[config.mk]
export PLATFORM = asap7
export DESIGN_NAME = mem_port_arbiter
export DESIGN_NICKNAME = d
export VERILOG_FILES = /design/src/rtl/rv_mem_pkg.sv /design/src/rtl/mem_lane_align.sv /design/src/rtl/mem_port_arbiter.sv
export SDC_FILE = /design/constraint.sdc
export NUM_CORES = 1
export LEC_CHECK = 0
export BUFFER_PORTS_ARGS = -buffer_cell BUFx3_ASAP7_75t_R
export CAP_MARGIN = 15
export CORE_MARGIN = 1.5
export CORE_UTILIZATION = 49
export CORNER = TC
export CTS_BUF_LIST = BUFx2_ASAP7_75t_R BUFx4_ASAP7_75t_R BUFx8_ASAP7_75t_R
export DETAILED_ROUTE_END_ITERATION = 16
export GPL_TIMING_DRIVEN = 0
export PLACE_DENSITY = 0.82
export SLEW_MARGIN = 20
export SYNTH_ARGS = -nofsm -noshare
export SYNTH_HDL_FRONTEND = slang
export SYNTH_SLANG_ARGS = --single-unit
[constraint.sdc]
# times in ps, capacitances in fF
create_clock -name clk -period 730 [get_ports clk]
set_clock_uncertainty 5 [all_clocks]
set_input_delay 146 -clock clk [delete_from_list [all_inputs] [get_ports clk]]
set_output_delay 146 -clock clk [all_outputs]
set_load 2 [all_outputs]
[src/rtl/rv_mem_pkg.sv]
// Shared types for the core's memory port: access sizes, arbiter state, owner.
package rv_mem_pkg;

  localparam logic [1:0] SZ_B = 2'b00;
  localparam logic [1:0] SZ_H = 2'b01;
  localparam logic [1:0] SZ_W = 2'b10;

  typedef enum logic {
    ST_IDLE = 1'b0,
    ST_BUSY = 1'b1
  } state_e;

  typedef enum logic {
    OWN_IF = 1'b0,
    OWN_LS = 1'b1
  } owner_e;

endpackage

[src/rtl/mem_lane_align.sv]
// Size + low address bits -> byte enables, lane-shifted store data, misalignment flag.
module mem_lane_align
  import rv_mem_pkg::*;
(
  input  logic [1:0]  size_i,
  input  logic [1:0]  addr_lo_i,
  input  logic [31:0] wdata_i,
  output logic [3:0]  be_o,
  output logic [31:0] wdata_o,
  output logic        misaligned_o
);

  // Decode lanes; the illegal size encoding is reported as misaligned so the
  // arbiter answers it with an error and never touches memory.
  always_comb begin
    be_o         = 4'b0000;
    misaligned_o = 1'b0;
    wdata_o      = wdata_i << {addr_lo_i, 3'b000};
    case (size_i)
      SZ_B: be_o = 4'b0001 << addr_lo_i;
      SZ_H: begin
        be_o         = 4'b0011 << addr_lo_i;
        misaligned_o = addr_lo_i[0];
      end
      SZ_W: begin
        be_o         = 4'b1111;
        misaligned_o = |addr_lo_i;
      end
      default: misaligned_o = 1'b1;
    endcase
  end

endmodule

[src/rtl/mem_port_arbiter.sv]
// Round-robin arbiter sharing the single memory port between fetch and load/store.
// One transaction outstanding; all outputs registered; bounded by a BUSY timeout.
module mem_port_arbiter
  import rv_mem_pkg::*;
#(
  parameter int unsigned TIMEOUT = 255
) (
  input  logic        clk,
  input  logic        rst,
  input  logic        if_req_i,
  input  logic [31:0] if_addr_i,
  output logic        if_gnt_o,
  output logic        if_rvalid_o,
  output logic [31:0] if_rdata_o,
  output logic        if_err_o,
  input  logic        ls_req_i,
  input  logic [31:0] ls_addr_i,
  input  logic        ls_we_i,
  input  logic [1:0]  ls_size_i,
  input  logic [31:0] ls_wdata_i,
  output logic        ls_gnt_o,
  output logic        ls_rvalid_o,
  output logic [31:0] ls_rdata_o,
  output logic        ls_err_o,
  output logic        mem_req_o,
  output logic [31:0] mem_addr_o,
  output logic        mem_we_o,
  output logic [3:0]  mem_be_o,
  output logic [31:0] mem_wdata_o,
  input  logic        mem_ack_i,
  input  logic [31:0] mem_rdata_i
);

  localparam int unsigned CW = (TIMEOUT < 2) ? 1 : $clog2(TIMEOUT + 1);
  localparam logic [CW-1:0] TO_V = CW'(TIMEOUT);

  state_e      state_q;
  owner_e      last_q;   // most recent grant; also owner of the BUSY transaction
  logic [CW-1:0] cnt_q;

  logic        if_gnt_q, if_rvalid_q, if_err_q;
  logic [31:0] if_rdata_q;
  logic        ls_gnt_q, ls_rvalid_q, ls_err_q;
  logic [31:0] ls_rdata_q;
  logic        mem_req_q, mem_we_q;
  logic [31:0] mem_addr_q, mem_wdata_q;
  logic [3:0]  mem_be_q;

  logic        sel_go, sel_ls, sel_we, sel_mis;
  logic [31:0] sel_addr, sel_wdata, sel_wdata_sh;
  logic [1:0]  sel_size;
  logic [3:0]  sel_be;
  logic [CW-1:0] cnt_inc;
  logic        tmo_hit;

  // Pick a requester. No selection while a grant pulse is out: the requester
  // still holds req through the edge ending its gnt cycle, and after an
  // error-only grant the arbiter is already IDLE in that cycle.
  always_comb begin
    sel_go    = (state_q == ST_IDLE) && !if_gnt_q && !ls_gnt_q && (if_req_i || ls_req_i);
    sel_ls    = ls_req_i && (!if_req_i || (last_q == OWN_IF));
    sel_addr  = sel_ls ? ls_addr_i  : if_addr_i;
    sel_size  = sel_ls ? ls_size_i  : SZ_W;
    sel_wdata = sel_ls ? ls_wdata_i : 32'h0;
    sel_we    = sel_ls && ls_we_i;
    cnt_inc   = cnt_q + 1'b1;
    tmo_hit   = (TIMEOUT != 0) && (cnt_inc == TO_V);
  end

  mem_lane_align u_align (
    .size_i       (sel_size),
    .addr_lo_i    (sel_addr[1:0]),
    .wdata_i      (sel_wdata),
    .be_o         (sel_be),
    .wdata_o      (sel_wdata_sh),
    .misaligned_o (sel_mis)
  );

  // IDLE/BUSY control with registered grant, response and memory-port outputs.
  always_ff @(posedge clk or posedge rst) begin
    if (rst) begin
      state_q     <= ST_IDLE;
      last_q      <= OWN_LS;
      cnt_q       <= '0;
      if_gnt_q    <= 1'b0;
      if_rvalid_q <= 1'b0;
      if_err_q    <= 1'b0;
      if_rdata_q  <= '0;
      ls_gnt_q    <= 1'b0;
      ls_rvalid_q <= 1'b0;
      ls_err_q    <= 1'b0;
      ls_rdata_q  <= '0;
      mem_req_q   <= 1'b0;
      mem_we_q    <= 1'b0;
      mem_addr_q  <= '0;
      mem_wdata_q <= '0;
      mem_be_q    <= '0;
    end else begin
      if_gnt_q    <= 1'b0;
      if_rvalid_q <= 1'b0;
      if_err_q    <= 1'b0;
      if_rdata_q  <= '0;
      ls_gnt_q    <= 1'b0;
      ls_rvalid_q <= 1'b0;
      ls_err_q    <= 1'b0;
      ls_rdata_q  <= '0;
      case (state_q)
        ST_IDLE: begin
          if (sel_go) begin
            last_q   <= sel_ls ? OWN_LS : OWN_IF;
            if_gnt_q <= !sel_ls;
            ls_gnt_q <= sel_ls;
            if (sel_mis) begin
              // Answered immediately with an error; memory is never touched.
              if_rvalid_q <= !sel_ls;
              if_err_q    <= !sel_ls;
              ls_rvalid_q <= sel_ls;
              ls_err_q    <= sel_ls;
            end else begin
              state_q     <= ST_BUSY;
              cnt_q       <= '0;
              mem_req_q   <= 1'b1;
              mem_addr_q  <= {sel_addr[31:2], 2'b00};
              mem_we_q    <= sel_we;
              mem_be_q    <= sel_be;
              mem_wdata_q <= sel_wdata_sh;
            end
          end
        end
        ST_BUSY: begin
          if (mem_ack_i || tmo_hit) begin
            // Ack takes priority over a timeout expiring in the same cycle.
            state_q     <= ST_IDLE;
            mem_req_q   <= 1'b0;
            mem_we_q    <= 1'b0;
            mem_addr_q  <= '0;
            mem_wdata_q <= '0;
            mem_be_q    <= '0;
            if_rvalid_q <= (last_q == OWN_IF);
            ls_rvalid_q <= (last_q == OWN_LS);
            if_err_q    <= (last_q == OWN_IF) && !mem_ack_i;
            ls_err_q    <= (last_q == OWN_LS) && !mem_ack_i;
            if_rdata_q  <= ((last_q == OWN_IF) && mem_ack_i && !mem_we_q) ? mem_rdata_i : 32'h0;
            ls_rdata_q  <= ((last_q == OWN_LS) && mem_ack_i && !mem_we_q) ? mem_rdata_i : 32'h0;
          end else begin
            cnt_q <= cnt_inc;
          end
        end
        default: state_q <= ST_IDLE;
      endcase
    end
  end

  assign if_gnt_o    = if_gnt_q;
  assign if_rvalid_o = if_rvalid_q;
  assign if_err_o    = if_err_q;
  assign if_rdata_o  = if_rdata_q;
  assign ls_gnt_o    = ls_gnt_q;
  assign ls_rvalid_o = ls_rvalid_q;
  assign ls_err_o    = ls_err_q;
  assign ls_rdata_o  = ls_rdata_q;
  assign mem_req_o   = mem_req_q;
  assign mem_addr_o  = mem_addr_q;
  assign mem_we_o    = mem_we_q;
  assign mem_be_o    = mem_be_q;
  assign mem_wdata_o = mem_wdata_q;

endmodule

[asap7_excerpts/config.mk]
# Excerpt of asap7/config.mk
# The design's config.mk overrides what is set with ?=.
export DONT_USE_CELLS          = *x1p*_ASAP7* *xp*_ASAP7*
export DONT_USE_CELLS          += SDF* ICG*
export IO_PLACER_H             ?= M4
export IO_PLACER_V             ?= M5
export MIN_ROUTING_LAYER       ?= M2
export MIN_CLK_ROUTING_LAYER   ?= M4
export MAX_ROUTING_LAYER       ?= M7
[asap7_excerpts/tech.lef]
# Excerpt of asap7/lef/asap7_tech_1x_201209.lef
LAYER M2
  TYPE ROUTING ;
  DIRECTION HORIZONTAL ;
  WIDTH 0.018 ;
  PITCH 0.045 0.036 ;
END M2
LAYER M3
  TYPE ROUTING ;
  DIRECTION VERTICAL ;
  PITCH 0.036 ;
  WIDTH 0.018 ;
END M3
LAYER M4
  TYPE ROUTING ;
  DIRECTION HORIZONTAL ;
  PITCH 0.048 ;
  WIDTH 0.024 ;
END M4
LAYER M5
  TYPE ROUTING ;
  DIRECTION VERTICAL ;
  PITCH 0.048 ;
  WIDTH 0.024 ;
END M5
LAYER M6
  TYPE ROUTING ;
  DIRECTION HORIZONTAL ;
  PITCH 0.064 ;
  WIDTH 0.032 ;
END M6
LAYER M7
  TYPE ROUTING ;
  DIRECTION VERTICAL ;
  PITCH 0.064 ;
  WIDTH 0.032 ;
  TYPE ROUTING ;
  DIRECTION VERTICAL ;
END M7
# Excerpt of asap7/lef/asap7sc7p5t_28_R_1x_220121a.lef
SITE asap7sc7p5t
  CLASS CORE ;
  SIZE 0.054 BY 0.270 ;
END asap7sc7p5t
[asap7_excerpts/setRC.tcl]
# Excerpt of asap7/setRC.tcl
# Resistance in kohm and capacitance in fF, per um of wire. Final timing uses extracted values instead.
set_layer_rc -layer M2 -resistance 4.62311E-02 -capacitance 1.84542E-01
set_layer_rc -layer M3 -resistance 3.63251E-02 -capacitance 1.53955E-01
set_layer_rc -layer M4 -resistance 2.03083E-02 -capacitance 1.89434E-01
set_layer_rc -layer M5 -resistance 1.93005E-02 -capacitance 1.71593E-01
set_layer_rc -layer M6 -resistance 1.18619E-02 -capacitance 1.76146E-01
set_layer_rc -layer M7 -resistance 1.25311E-02 -capacitance 1.47030E-01
set_wire_rc -signal -resistance 3.23151E-02 -capacitance 1.73323E-01
set_wire_rc -clock -resistance 5.13971E-02 -capacitance 1.44549E-01
[asap7_excerpts/cells.lib]
/* Excerpt of the cell library that the flow read, with its values unchanged. It holds, for a
   selection of cell families, the type with the most instances after synthesis (run 1). Some cells
   of the worst setup path after layout (run 1) are included. Some of that path's arcs have their
   delay table, in full. Further tables are examples, with their first few index points only. All
   files have the units and conditions of the first. Everything else is left out. */
/* asap7/lib/NLDM/asap7sc7p5t_INVBUF_RVT_TT_nldm_220122.lib.gz */
library (asap7sc7p5t_INVBUF_RVT_TT_nldm_211120) {
  delay_model : table_lookup;
  capacitive_load_unit (1,ff);
  leakage_power_unit : "1pW";
  time_unit : "1ps";
  voltage_unit : "1V";
  nom_temperature : 25;
  nom_voltage : 0.7;
  operating_conditions (PVT_0P7V_25C) {
    process : 1;
    temperature : 25;
    voltage : 0.7;
  }
  lu_table_template (delay_template_7x7_x1) {
    variable_1 : input_net_transition;
    variable_2 : total_output_net_capacitance;
  }
  cell (BUFx3_ASAP7_75t_R) {
    area : 0.08748;
    pin (Y) {
      direction : output;
      function : "A";
      timing () {
        related_pin : "A";
        timing_sense : positive_unate;
        timing_type : combinational;
        cell_rise (delay_template_7x7_x1) {
          index_1 ("5, 10, 20, 40, 80, 160, 320");
          index_2 ("1.44, 2.88, 5.76, 11.52, 23.04, 46.08, 92.16");
          values ( \
            "15.3359, 17.743, 21.9643, 29.8402, 45.2127, 75.7325, 136.685", \
            "17.108, 19.5031, 23.7218, 31.6066, 46.9681, 77.5072, 138.462", \
            "20.3993, 22.7706, 26.961, 34.7612, 50.1283, 80.6707, 141.619", \
            "25.6271, 28.069, 32.3295, 40.228, 55.5787, 85.9752, 146.954", \
            "32.6833, 35.2581, 39.5581, 47.4627, 62.842, 93.3083, 154.336", \
            "41.9449, 44.8229, 49.3642, 57.2867, 72.6131, 103.187, 164.469", \
            "53.6869, 56.99, 62.0785, 70.2437, 85.4655, 115.86, 176.886" \
          );
        }
      }
    }
    pin (A) {
      direction : input;
      capacitance : 0.62959;
    }
  }
  cell (INVx1_ASAP7_75t_R) {
    area : 0.04374;
    leakage_power () {
      value : 51.1588;
    }
    pin (Y) {
      direction : output;
      function : "!A";
      timing () {
        related_pin : "A";
        timing_sense : negative_unate;
        timing_type : combinational;
        cell_fall (delay_template_7x7_x1) {
          index_1 ("5, 10, 20, 40, 80, 160, 320");
          index_2 ("0.72, 1.44, 2.88, 5.76, 11.52, 23.04, 46.08");
          values ( \
            "6.00518, 8.39622, 13.0781, 22.4237, 41.1426, 78.379, 153.031", \
            "7.71302, 10.1596, 14.8368, 24.1492, 42.761, 80.0613, 154.617", \
            "10.1061, 13.3743, 18.4017, 27.697, 46.399, 83.5346, 158.105", \
            "13.269, 17.8226, 24.5832, 35.049, 53.655, 90.7296, 165.181", \
            "17.3575, 23.7179, 33.1966, 47.1425, 68.0362, 105.158, 179.514", \
            "22.5185, 31.2389, 44.3655, 63.7283, 92.1292, 134.491, 208.906", \
            "28.6074, 40.4989, 58.5851, 85.3283, 124.678, 182.428, 267.697" \
          );
        }
      }
    }
    pin (A) {
      direction : input;
      capacitance : 0.619928;
    }
  }
}
/* asap7/lib/NLDM/asap7sc7p5t_OA_RVT_TT_nldm_211120.lib.gz */
library (asap7sc7p5t_OA_RVT_TT_nldm_211120) {
  lu_table_template (delay_template_7x7_x1) {
    variable_1 : input_net_transition;
    variable_2 : total_output_net_capacitance;
  }
  cell (OA211x2_ASAP7_75t_R) {
    area : 0.11664;
    pin (Y) {
      direction : output;
      function : "(A1 * B * C) + (A2 * B * C)";
      timing () {
        related_pin : "A2";
        timing_sense : positive_unate;
        timing_type : combinational;
        cell_fall (delay_template_7x7_x1) {
          index_1 ("5, 10, 20, 40, 80, 160, 320");
          index_2 ("1.44, 2.88, 5.76, 11.52, 23.04, 46.08, 92.16");
          values ( \
            "31.5578, 35.5282, 41.8861, 52.5695, 72.0952, 109.872, 184.95", \
            "32.887, 36.8456, 43.1907, 53.945, 73.4635, 111.245, 186.321", \
            "35.7935, 39.7477, 46.1009, 56.8596, 76.3913, 114.163, 189.254", \
            "42.454, 46.3592, 52.7151, 63.1819, 82.8913, 120.75, 195.743", \
            "53.2941, 57.3994, 63.9327, 74.7721, 94.315, 132.015, 206.982", \
            "68.507, 72.948, 79.8174, 90.9587, 110.754, 148.618, 223.711", \
            "90.3945, 95.163, 102.684, 114.278, 134.36, 172.45, 247.637" \
          );
        }
      }
    }
    pin (A1) {
      direction : input;
      capacitance : 0.488092;
    }
    pin (A2) {
      direction : input;
      capacitance : 0.516908;
    }
    pin (B) {
      direction : input;
      capacitance : 0.393812;
    }
    pin (C) {
      direction : input;
      capacitance : 0.404454;
    }
  }
}
/* asap7/lib/NLDM/asap7sc7p5t_SEQ_RVT_TT_nldm_220123.lib */
library (asap7sc7p5t_SEQ_RVT_TT_nldm_220123) {
  power_lut_template (passive_power_template_7x1) {
    variable_1 : input_transition_time;
  }
  cell (DFFASRHQNx1_ASAP7_75t_R) {
    area : 0.37908;
    leakage_power () {
      value : 288.555;
    }
    pin (QN) {
      direction : output;
      function : "IQN";
    }
    pin (CLK) {
      direction : input;
      capacitance : 0.462899;
      internal_power () {
        when : "(!D * !RESETN * !SETN * !QN)";
        rise_power (passive_power_template_7x1) {
          index_1 ("5, 10, 20");
          values ( \
            "0.267014, 0.264108, 0.259228" \
          );
        }
      }
    }
    pin (D) {
      direction : input;
      capacitance : 0.561679;
    }
    pin (RESETN) {
      direction : input;
      capacitance : 0.73979;
    }
    pin (SETN) {
      direction : input;
      capacitance : 1.07945;
    }
    ff (IQN,IQNN) {
      clear : "!SETN";
      clocked_on : "CLK";
      next_state : "!D";
      preset : "!RESETN";
    }
  }
}
/* asap7/lib/NLDM/asap7sc7p5t_SIMPLE_RVT_TT_nldm_211120.lib.gz */
library (asap7sc7p5t_SIMPLE_RVT_TT_nldm_211120) {
  power_lut_template (power_template_7x7_x1) {
    variable_1 : input_transition_time;
    variable_2 : total_output_net_capacitance;
  }
  cell (AND2x2_ASAP7_75t_R) {
    area : 0.08748;
    leakage_power () {
      value : 149.786;
    }
    pin (Y) {
      direction : output;
      function : "(A * B)";
      internal_power () {
        related_pin : "B";
        rise_power (power_template_7x7_x1) {
          index_1 ("5, 10, 20");
          index_2 ("1.44, 2.88, 5.76");
          values ( \
            "0.175097, 0.183024, 0.191141", \
            "0.171715, 0.179555, 0.187858", \
            "0.165623, 0.170173, 0.177414" \
          );
        }
      }
    }
    pin (A) {
      direction : input;
      capacitance : 0.483326;
    }
    pin (B) {
      direction : input;
      capacitance : 0.526322;
    }
  }
}
The excerpt's cells in the synthesized netlist (run 1)
{ "synth_cells_by_type": {"columns": ["cell", "count", "area_um2"], "rows": [
  ["INVx1", 155, 6.780],
  ["DFFASRHQNx1", 148, 56.104],
  ["AND2x2", 108, 9.448],
  ["OA211x2", 74, 8.631],
  ["BUFx3", 11, 0.962],
  ["types not in the excerpt (24)", 320, 30.720],
  ["total", 816, 112.645]
]} }

Worst setup path after layout (run 1), arc by arc
Loads are pin plus wire capacitance. Wire resistance can move a delay away from a plain table lookup.
{ "layout_path_start": {"path_type": "input to register", "input_arrival_ps": 146.0} }
{ "layout_path_arcs": {"columns": ["cell", "arc", "edge_in_out", "input_wire_delay_ps", "input_slew_ps", "fanout", "load_cap_fF", "arc_delay_ps", "out_arrival_ps"], "rows": [
  ["BUFx3", "A to Y", "rise to rise", 0.1, 0.3, 5, 3.91, 17.4, 163.5],
  ["INVx1", "A to Y", "rise to fall", 0.4, 16.2, 7, 6.04, 26.8, 190.8],
  ["OA211x2", "A2 to Y", "fall to fall", 0.3, 45.7, 1, 0.71, 42.0, 233.1],
  ["BUFx3", "A to Y", "fall to fall", 0.1, 12.9, 10, 9.45, 28.9, 262.1],
  ["AOI21x1", "B to Y", "fall to rise", 0.7, 27.6, 8, 4.76, 33.2, 296.0],
  ["BUFx2", "A to Y", "rise to rise", 0.3, 50.5, 10, 6.87, 40.9, 337.2],
  ["OA211x2", "A1 to Y", "rise to rise", 1.2, 36.0, 1, 0.92, 33.6, 371.9],
  ["AO21x2", "A2 to Y", "rise to rise", 0.1, 12.2, 1, 0.76, 20.8, 392.8]
]} }
{ "layout_path_end": {"arrival_time_ps": 392.9, "required_ps": 782.8, "setup_slack_ps": 389.9} }

==> results of run 1 <==
==> flip-flops by register name, indices dropped and copies added (netlist names) <==
signal	cells
last_q	1
state_q	1
cnt_q	8
ls_gnt_o	1
ls_rdata_o	32
ls_err_o	1
mem_wdata_o	32
if_rvalid_o	1
if_err_o	1
mem_we_o	1
mem_be_o	4
if_rdata_o	32
mem_req_o	1
mem_addr_o	30
ls_rvalid_o	1
if_gnt_o	1
==> layout make-up <==
class | instances | area, µm²
Buffer | 68 | 5.190
Clock buffer | 18 | 3.076
Clock inverter | 14 | 3.018
Fill cell | 1174 | 71.05
Inverter | 155 | 6.823
Multi-Input combinational cell | 443 | 44.48
Sequential cell | 148 | 56.10
Tap cell | 110 | 3.208
Tie cell | 150 | 6.561
Timing Repair Buffer | 274 | 25.02
==> cell families after synthesis <==
kind of cell	synth area share
AND/OR/NAND/NOR	0.1553
other	0.0007766
flip-flops	0.4981
buffers and inverters	0.1063
AO/OA/AOI/OAI	0.2396
==> power by group through the flow <==
stage,Clock (µW),Combinational (µW),Sequential [µW]
floorplan,0,291,276
global placement,0,425,278
detailed placement,0,430,278
CTS,204,432,273
global route,213,451,275
finish,203,432,273
==> stage by stage <==
step | hold WS (ps) | total power, µW | utilization | std cells | worst slack (ps)
finish | 51.98 | 907.4 | 0.6836 | 1380 | 389.9
global route | 55.54 | 938.7 | 0.6836 | 1380 | 380.0
CTS | 52.42 | 909.7 | 0.6836 | 1380 | 389.4
detailed placement | 53.05 | 708.5 | 0.6564 | 1348 | 316.1
global placement | 52.27 | 703.0 | 0.6504 | 1345 | -129.1
floorplan | 50.11 | 566.6 | - | 964 | 16.10
==> layout by cell type, fill, tap and decap left out, drive strengths merged <==
cell / count
AND5: 3
OA211: 74
TIELO: 2
TIEHI: 148
BUF: 360
OR5: 1
AO21: 137
INV: 162
AOI21: 4
OAI21: 9
AO211: 9
OR2: 3
OR4: 3
OAI22: 5
AO221: 1
DFFASRHQN: 148
NAND2: 4
AO32: 4
OR3: 11
AND3: 20
CKINVDC: 7
AND2: 108
OA21: 8
AND4: 33
AO33: 1
NOR2: 3
NOR3: 2
==> layer usage <==
layer	vias to the layer above	GRT usage	wire length (µm)
M7	-	0	0
M6	0	0	0
M5	0	0.03920	194
M4	196	0.03983	381
M3	732	0.2096	1375
M2	4864	0.2405	1016
M1	3436	-	-
==> worst paths after layout <==
path                             start               to  cells after the start
max                           if_req_i  mem_wdata_o[24]                      8
min                        mem_be_o[2]      mem_be_o[2]                      1
max reg2reg                   cnt_q[2]   mem_wdata_o[5]                      6
min reg2reg                mem_be_o[2]      mem_be_o[2]                      1
max in group asynchronous          rst   if_rdata_o[18]                      4
min in group asynchronous          rst  mem_wdata_o[18]                      2
==> critical path, delay by kind of cell <==
kind | cells | cell delay (ps)
AO/OA/AOI/OAI | 4 | 130
buffers and inverters | 4 | 114
==> flow_metrics.env, run 1 <==
export IMPL_kind_of_end_point_of_the_critical_path="flip-flop"
export IMPL_timing_critical_path_required_ps=783
export IMPL_layout_min_cycle_time_ps=340.1
export IMPL_synthDistinctLibCells=29
export IMPL_syn_area_um2=112.6
export IMPL_synth_largest_area_cell="DFFASRHQNx1_ASAP7_75t_R"
export IMPL_boundaryPins=276
export IMPL_start_util=0.5017
export IMPL_synth_seq_area_share=0.4981
export IMPL_routedWlPerCell_um=2.151
export IMPL_grtUsageTotal=0.1074
export IMPL_crit_arrival_ps=393
export IMPL_p_sw_frac=0.3912
export IMPL_rsz0062_at_grt="false"
export IMPL_gr_total_overflow=0
export IMPL_max_freq_mhz=2941
export IMPL_power_report_internal_total_uw=552.3
export IMPL_num_antenna_cells=0
export IMPL_postSynthCellCount=816
export IMPL_worst_setup_path_start_kind="input port"
export IMPL_cpPeakStageDelay_ps=42
export IMPL_setup_reg_to_reg_worst_slack_ps=392
export IMPL_power_density_nw_per_um2=5912
export IMPL_max_vdd_ir_drop_mv=1.835
export IMPL_firstDrtPassIters=3
export IMPL_core_area_um2=224.5
export IMPL_cts_setup_buffers=0
export IMPL_grt_pass1_vias=8548
export IMPL_syn_area_per_cell_um2=0.1380
export IMPL_viasPerCell=6.687
export IMPL_postLayoutCellArea_um2=153.5
export IMPL_area_growth_pct=36.25
export IMPL_status="complete, no violations"
export IMPL_hold_buffers=0
export IMPL_min_period_over_period=0.4659
export IMPL_worstHoldPathType="flip-flop to flip-flop"
export IMPL_detailedPlacementHpwl_um=2385
export IMPL_synth_top_area_frac=0.4981
export IMPL_post_cts_resize_count=0
export IMPL_num_cts_buffers=17
export IMPL_timing_worst_slew_pin_value_ps=73.63
export IMPL_finalSetupTns_ps=0
export IMPL_cts_reportedPaths_clkPinSlew_ps=18
export IMPL_gp_congestion=0.5514
export IMPL_synth_ff_type="DFFASRHQNx1_ASAP7_75t_R"
export IMPL_timing_hold_violations_final=0
export IMPL_die_height_um=18.16
export IMPL_share_seq_of_total_power=0.301
export IMPL_max_slew_margin_rel=0.7699
export IMPL_timing_critical_path_cells="BUFx3 -> INVx1 -> OA211x2 -> BUFx3 -> AOI21x1 -> BUFx2 -> OA211x2 -> AO21x2"
export IMPL_ys_seq_elements=148
export IMPL_cts_root_buffer="BUFx4_ASAP7_75t_R"
export IMPL_share_clk_of_total_power=0.224
export IMPL_tritoncts="done"
export IMPL_vias=9228
export IMPL_post_route_cells_drive_above_1_share=0.4795
export IMPL_report_final_slew_viol_count=0
export IMPL_numPortBuffers=271
export IMPL_floorplan_rows=55
export IMPL_criticalPathCategory="input port to flip-flop"
export IMPL_top_cell_types_by_occurrence_after_synthesis="INVx1_ASAP7_75t_R (155), DFFASRHQNx1_ASAP7_75t_R (148), AND2x2_ASAP7_75t_R (108)"
export IMPL_switchingPower_uw=354.9
export IMPL_die_area_um2=329.9
export IMPL_clk_latency_ps=81
export IMPL_clock_tree_buffer_depth=2
export IMPL_final_nets=1393
export IMPL_drtIter0Drc=230
export IMPL_yosysWarnings=1
export IMPL_power_combinational_fraction=0.476
export IMPL_critical_path_slowest_cell="OA211x2_ASAP7_75t_R"
export IMPL_drt_drc_violations_left=0
export IMPL_cts_sink_count=148
export IMPL_yosysMostFrequentCell="INVx1_ASAP7_75t_R"
export IMPL_grt_max_degree=47
export IMPL_dpl_instance_area_um2=147.4
export IMPL_route_final_wire_length_um=2968
export IMPL_crit_fanout=10
export IMPL_die_width_um=18.16
export IMPL_synthArstFlopShare=1.000
export IMPL_setup_viol=0
export IMPL_post_synth_main_area_contributors="DFFASRHQNx1_ASAP7_75t_R (50%), AND2x2_ASAP7_75t_R (8.4%), AO21x1_ASAP7_75t_R (8.2%)"
export IMPL_cts_max_level=4
export IMPL_grt_first_pass_wirelength_um=4491
export IMPL_max_cap_violations=0
export IMPL_power_leakage_uw=0.1267
export IMPL_ant_nets=0
No activity file was read; power rests on OpenSTA's default activity.
==> run 2, diff against run 1 <==
--- a/config.mk
+++ b/config.mk
@@ -8,12 +8,12 @@
 export BUFFER_PORTS_ARGS = -buffer_cell BUFx3_ASAP7_75t_R
 export CAP_MARGIN = 15
 export CORE_MARGIN = 1.5
-export CORE_UTILIZATION = 49
+export CORE_UTILIZATION = 54
 export CORNER = TC
 export CTS_BUF_LIST = BUFx2_ASAP7_75t_R BUFx4_ASAP7_75t_R BUFx8_ASAP7_75t_R
 export DETAILED_ROUTE_END_ITERATION = 16
 export GPL_TIMING_DRIVEN = 0
-export PLACE_DENSITY = 0.82
+export PLACE_DENSITY = 0.86
 export SLEW_MARGIN = 20
 export SYNTH_ARGS = -nofsm -noshare
 export SYNTH_HDL_FRONTEND = slang
==> constraint.sdc (replaced) <==
# times in ps, capacitances in fF
create_clock -name clk -period 320 [get_ports clk]
set_clock_uncertainty 5 [all_clocks]
set_input_delay 64 -clock clk [delete_from_list [all_inputs] [get_ports clk]]
set_output_delay 64 -clock clk [all_outputs]
set_load 2 [all_outputs]
==> run 2 against run 1 <==
  * Sequential power increased by 130%
  * Die area decreased by 7.8%
  * Clock power rose by 120%
  * Critical path depth down 1
  * Combinational power is 130% higher
  * Register-to-register slack got worse by 390 ps
  * Global-route usage grew 0.95 points
  * Sequential cell count stayed put
  * Via count is 3.4% higher
  * Largest power group unchanged
==> flow_metrics.env, run 2 (synthesized netlist as in run 1, its figures left out) <==
export IMPL_firstDrtPassIters=4
export IMPL_switchingPower_uw=805.4
export IMPL_final_nets=1432
export IMPL_footprint_of_the_multi_input_gates_um2=44.50
export IMPL_report_final_slew_viol_count=0
export IMPL_max_freq_mhz=3138
export IMPL_num_antenna_cells=0
export IMPL_setup_viol=0
export IMPL_route_final_wire_length_um=3023
export IMPL_cts_reportedPaths_clkPinSlew_ps=19
export IMPL_vias=9545
export IMPL_p_sw_frac=0.3875
export IMPL_most_common_cell_after_layout_fill_and_taps_aside="BUFx3_ASAP7_75t_R"
export IMPL_kind_of_end_point_of_the_critical_path="flip-flop"
export IMPL_timing_worst_slew_pin_value_ps=96.66
export IMPL_cts_max_level=4
export IMPL_power_report_internal_total_uw=1273
export IMPL_num_cts_buffers=17
export IMPL_finalSetupTns_ps=0
export IMPL_worstPathBufferInverterCount=2
export IMPL_dpl_instance_area_um2=146.9
export IMPL_criticalPathCategory="flip-flop to flip-flop"
export IMPL_boundaryPins=276
export IMPL_grt_first_pass_wirelength_um=4530
export IMPL_grt_max_degree=58
export IMPL_start_util=0.5460
export IMPL_drtIter0Drc=213
export IMPL_die_area_um2=304.3
export IMPL_max_cap_violations=0
export IMPL_postLayoutCellArea_um2=155.5
export IMPL_worstHoldPathType="input port to asynchronous set/reset pin"
export IMPL_detailedPlacementHpwl_um=2350
export IMPL_commonest_cells_after_routing_fill_and_taps_aside="BUFx3_ASAP7_75t_R (286), INVx1_ASAP7_75t_R (154), DFFASRHQNx1_ASAP7_75t_R (148), TIEHIx1_ASAP7_75t_R (148), AND2x2_ASAP7_75t_R (108)"
export IMPL_share_clk_of_total_power=0.214
export IMPL_floorplan_rows=53
export IMPL_ant_nets=0
export IMPL_rsz0062_at_grt="true"
export IMPL_die_width_um=17.44
export IMPL_max_vdd_ir_drop_mv=4.579
export IMPL_core_area_um2=206.3
export IMPL_status="complete, no violations"
export IMPL_gr_total_overflow=0
export IMPL_gp_congestion=0.5485
export IMPL_cpPeakStageDelay_ps=61
export IMPL_area_sequential_um2=56.10
export IMPL_cts_sink_count=148
export IMPL_fill_cells=1006
export IMPL_drt_drc_violations_left=0
export IMPL_share_seq_of_total_power=0.298
export IMPL_timing_hold_violations_final=0
export IMPL_max_slew_margin_rel=0.6979
export IMPL_clock_tree_buffer_depth=2
export IMPL_finalHoldWorstSlack_ps=3.660
export IMPL_critical_path_slowest_cell="DFFASRHQNx1_ASAP7_75t_R"
export IMPL_worst_setup_path_start_kind="flip-flop"
export IMPL_min_period_over_period=0.9959
export IMPL_numPortBuffers=271
export IMPL_grt_pass1_vias=8689
export IMPL_die_height_um=17.44
export IMPL_power_density_nw_per_um2=13370
export IMPL_layout_min_cycle_time_ps=318.7
export IMPL_viasPerCell=6.746
export IMPL_post_route_cells_drive_above_1_share=0.4958
export IMPL_clk_latency_ps=79
export IMPL_power_leakage_uw=0.1298
export IMPL_crit_fanout=10
export IMPL_power_combinational_fraction=0.488
export IMPL_grtUsageTotal=0.1169
export IMPL_timing_critical_path_required_ps=387
export IMPL_area_growth_pct=38.02
export IMPL_tritoncts="done"
export IMPL_cts_root_buffer="BUFx4_ASAP7_75t_R"
export IMPL_crit_arrival_ps=385
export IMPL_worst_path_dominant_cell_family="compound AO/OA/AOI/OAI gates"
export IMPL_routedWlPerCell_um=2.136
export IMPL_timing_critical_path_cells="BUFx6f -> OR4x1 -> OR4x1 -> AO21x2 -> BUFx3 -> OA211x2 -> AO21x2"
[run 2: path summary, 6_finish.rpt]
kind / startpoint / to / slack, ps / cells past startpoint
setup / recovery: cnt_q[5] / mem_wdata_o[16] / 1 / 7
min in group clk: mem_rdata_i[10] / if_rdata_o[10] / 14 / 3
setup reg to reg: cnt_q[5] / mem_wdata_o[16] / 1 / 7
hold reg to reg: mem_req_o / mem_req_o / 53 / 1
hold / removal: rst / if_rdata_o[30] / 4 / 3
max in group asynchronous: rst / last_q / 158 / 5
[run 2: final cells by class]
| type | count | share of cell area |
|---|---|---|
| repair buffers | 313 | 0.1775 |
| clock buffers | 18 | 0.01979 |
| plain buffers | 68 | 0.03498 |
| tie cells | 150 | 0.04220 |
| inverters | 155 | 0.04398 |
| clock inverters | 14 | 0.01454 |
| flip-flops and latches | 148 | 0.3609 |
| multi-input cells | 443 | 0.2862 |
| well taps | 106 | 0.01988 |
[run 2: layer usage]
metal / up-vias / GRT usage / wire, µm
M7: - / 0 / 0
M2: 5050 / 0.2633 / 1022
M5: 0 / 0.03654 / 159
M4: 162 / 0.04302 / 411
M1: 3514 / - / -
M3: 819 / 0.2316 / 1429
M6: 0 / 0 / 0
[run 2: stage by stage]
| step | instances | utilization | setup slack (ps) | power (µW) |
|---|---|---|---|---|
| floorplan | 964 | - | 18.40 | 1291 |
| global placement | 1341 | 0.7074 | -15.08 | 1600 |
| detailed placement | 1343 | 0.7118 | -18.86 | 1612 |
| CTS | 1410 | 0.7503 | 2.166 | 2065 |
| global route | 1415 | 0.7535 | -4.744 | 2143 |
| finish | 1415 | 0.7535 | 1.298 | 2078 |
[run 2: power groups by stage]
stage	combinational [µW]	clock (µW)	sequential [µW]
floorplan	664	0	628
global placement	968	0	632
detailed placement	978	0	634
CTS	997	447	620
global route	1050	465	625
finish	1010	446	619
[run 2: tightest hold or removal path: stages]
cell and delay (ps):
BUFx2_ASAP7_75t_R 15, BUFx3_ASAP7_75t_R 18, INVx5_ASAP7_75t_R 22
[run 2: timing repair]
action	CTS	global route
hold endpoints to repair	100	0
setup buffers	2	5
hold buffers	33	0
setup endpoints to repair	29	55
gates resized for setup	2	8
==> run 3, diff against run 2 <==
--- a/config.mk
+++ b/config.mk
@@ -8,12 +8,13 @@
 export BUFFER_PORTS_ARGS = -buffer_cell BUFx3_ASAP7_75t_R
 export CAP_MARGIN = 15
 export CORE_MARGIN = 1.5
-export CORE_UTILIZATION = 54
+export CORE_UTILIZATION = 58
 export CORNER = TC
 export CTS_BUF_LIST = BUFx2_ASAP7_75t_R BUFx4_ASAP7_75t_R BUFx8_ASAP7_75t_R
 export DETAILED_ROUTE_END_ITERATION = 16
 export GPL_TIMING_DRIVEN = 0
-export PLACE_DENSITY = 0.86
+export PLACE_DENSITY = 0.91
+export SETUP_SLACK_MARGIN = 2.0
 export SLEW_MARGIN = 20
 export SYNTH_ARGS = -nofsm -noshare
 export SYNTH_HDL_FRONTEND = slang
==> constraint.sdc (replaced) <==
# times in ps, capacitances in fF
create_clock -name clk -period 370 [get_ports clk]
set_clock_uncertainty 5 [all_clocks]
set_input_delay 74 -clock clk [delete_from_list [all_inputs] [get_ports clk]]
set_output_delay 74 -clock clk [all_outputs]
set_load 2 [all_outputs]
==> run 3 against run 2 <==
  * Setup slack gained 26 ps
  * Via count rose by 0.71%
  * Critical path type unchanged
  * Register-to-register slack improved by 26 ps
==> flow_metrics.env, run 3 (synthesized netlist as in run 1, its figures left out) <==
export IMPL_status="complete, no violations"
export IMPL_gr_total_overflow=0
export IMPL_timing_critical_path_required_ps=425
export IMPL_hold_buffers=0
export IMPL_cts_setup_buffers=0
export IMPL_die_height_um=16.94
export IMPL_cts_root_buffer="BUFx4_ASAP7_75t_R"
export IMPL_share_clk_of_total_power=0.216
export IMPL_timing_hold_violations_final=0
export IMPL_fill_cells=927
export IMPL_cts_max_level=4
export IMPL_drt_drc_violations_left=0
export IMPL_timing_rr_start="cnt_q[5]"
export IMPL_grtUsageTotal=0.1266
export IMPL_grt_pass1_vias=8720
export IMPL_power_leakage_uw=0.1257
export IMPL_num_cts_buffers=17
export IMPL_layout_min_cycle_time_ps=342.9
export IMPL_start_util=0.5895
export IMPL_timing_worst_slew_pin_value_ps=105.7
export IMPL_vias=9613
export IMPL_cts_reportedPaths_clkPinSlew_ps=19
export IMPL_rsz0062_at_grt="false"
export IMPL_max_vdd_ir_drop_mv=4.246
export IMPL_die_width_um=16.94
export IMPL_clk_latency_ps=79
export IMPL_switchingPower_uw=686.2
export IMPL_share_seq_of_total_power=0.303
export IMPL_routedWlPerCell_um=2.228
export IMPL_reg2regPathDepth=7
export IMPL_worst_setup_path_start_kind="flip-flop"
export IMPL_viasPerCell=7.012
export IMPL_post_cts_resize_count=0
export IMPL_route_final_wire_length_um=3055
export IMPL_floorplan_rows=51
export IMPL_commonest_cells_after_routing_fill_and_taps_aside="BUFx3_ASAP7_75t_R (282), INVx1_ASAP7_75t_R (154), DFFASRHQNx1_ASAP7_75t_R (148), TIEHIx1_ASAP7_75t_R (148), AND2x2_ASAP7_75t_R (108)"
export IMPL_ant_nets=0
export IMPL_final_nets=1392
export IMPL_p_sw_frac=0.3857
export IMPL_finalHoldWorstSlack_ps=4.154
export IMPL_power_combinational_fraction=0.481
export IMPL_tritoncts="done"
export IMPL_drtIter0Drc=229
export IMPL_setup_viol=0
export IMPL_grt_max_degree=56
export IMPL_setup_reg_to_reg_worst_slack_ps=27
export IMPL_min_period_over_period=0.9269
export IMPL_most_common_cell_after_layout_fill_and_taps_aside="BUFx3_ASAP7_75t_R"
export IMPL_max_cap_violations=0
export IMPL_power_density_nw_per_um2=11730
export IMPL_area_growth_pct=34.65
export IMPL_boundaryPins=276
export IMPL_num_antenna_cells=0
export IMPL_firstDrtPassIters=4
export IMPL_crit_arrival_ps=398
export IMPL_numPortBuffers=271
export IMPL_reg2reg_to="mem_wdata_o[16]"
export IMPL_clock_tree_buffer_depth=2
export IMPL_gp_congestion=0.5731
export IMPL_crit_fanout=10
export IMPL_power_report_internal_total_uw=1093
export IMPL_die_area_um2=286.8
export IMPL_core_area_um2=191.1
export IMPL_worstHoldPathType="input port to asynchronous set/reset pin"
export IMPL_criticalPathCategory="flip-flop to flip-flop"
export IMPL_cts_sink_count=148
export IMPL_max_freq_mhz=2916
export IMPL_detailedPlacementHpwl_um=2418
export IMPL_post_route_cells_drive_above_1_share=0.4791
export IMPL_kind_of_end_point_of_the_critical_path="flip-flop"
export IMPL_finalSetupTns_ps=0
export IMPL_max_slew_margin_rel=0.6696
export IMPL_grt_first_pass_wirelength_um=4611
export IMPL_report_final_slew_viol_count=0
run 3: changes by cell type in the layout (fill, tap and decap cells not counted), moves of 2 or more:
cell / delta
BUFx3_ASAP7_75t_R: -4
CKINVDCx5p33_ASAP7_75t_R: -4
BUFx6f_ASAP7_75t_R: -4
BUFx2_ASAP7_75t_R: -31
CKINVDCx6p67_ASAP7_75t_R: +2
run 3: routing by layer:
metal / up-vias / track usage / wire [µm]
M1: 3434 / - / -
M2: 5090 / 0.2865 / 981
M3: 902 / 0.2528 / 1453
M4: 183 / 0.04412 / 439
M5: 2 / 0.04002 / 180
M6: 2 / 0 / 0
M7: - / 0 / 0
run 3: critical path: stages (launching register included):
cell	delay (ps)
DFFASRHQNx1_ASAP7_75t_R	63
BUFx6f_ASAP7_75t_R	26
OR4x1_ASAP7_75t_R	38
OR4x1_ASAP7_75t_R	51
AOI21x1_ASAP7_75t_R	33
AO21x1_ASAP7_75t_R	43
BUFx3_ASAP7_75t_R	38
AO21x2_ASAP7_75t_R	24
run 3: cell type report:
type | count | area (µm²) | share of cell area
tie | 150 | 6.561 | 0.04326
inverter | 155 | 6.838 | 0.04508
clock inverter | 12 | 1.618 | 0.01067
timing repair buffer | 273 | 24.58 | 0.1621
multi-input combinational | 443 | 44.48 | 0.2933
tap | 102 | 2.974 | 0.01961
sequential | 148 | 56.10 | 0.3699
clock buffer | 20 | 3.324 | 0.02192
buffer | 68 | 5.190 | 0.03422
run 3: worst max path at each step:
stage               startpoint               to  slack, ps  cells after the start
finish                cnt_q[5]  mem_wdata_o[16]         27                      7
global route          cnt_q[5]  mem_wdata_o[15]         22                      7
CTS                   cnt_q[5]  mem_wdata_o[16]         35                      7
detailed placement    if_req_i   mem_wdata_o[8]         21                      8
global placement           rst           last_q        -72                      2
floorplan                  rst           last_q          9                      1
run 3: power by group through the flow:
| stage | clock network (µW) | registers (µW) | logic [µW] |
|---|---|---|---|
| 2_1_floorplan | 0 | 543 | 574 |
| 3_3_place_gp | 0 | 547 | 836 |
| 3_5_place_dp | 0 | 549 | 847 |
| 4_1_cts | 385 | 540 | 851 |
| 5_1_grt | 401 | 544 | 888 |
| 6_report | 385 | 539 | 855 |
run 3: stage by stage:
stage,setup WS (ps),power [µW],cell area (µm²),utilization,std cells
finish,27.06,1779,151.7,0.7937,1371
global route,22.35,1833,151.7,0.7937,1371
CTS,35.36,1776,151.7,0.7937,1371
detailed placement,21.09,1396,146.7,0.7678,1339
global placement,-72.07,1383,145.8,0.7630,1337
floorplan,8.505,1117,119.1,-,964
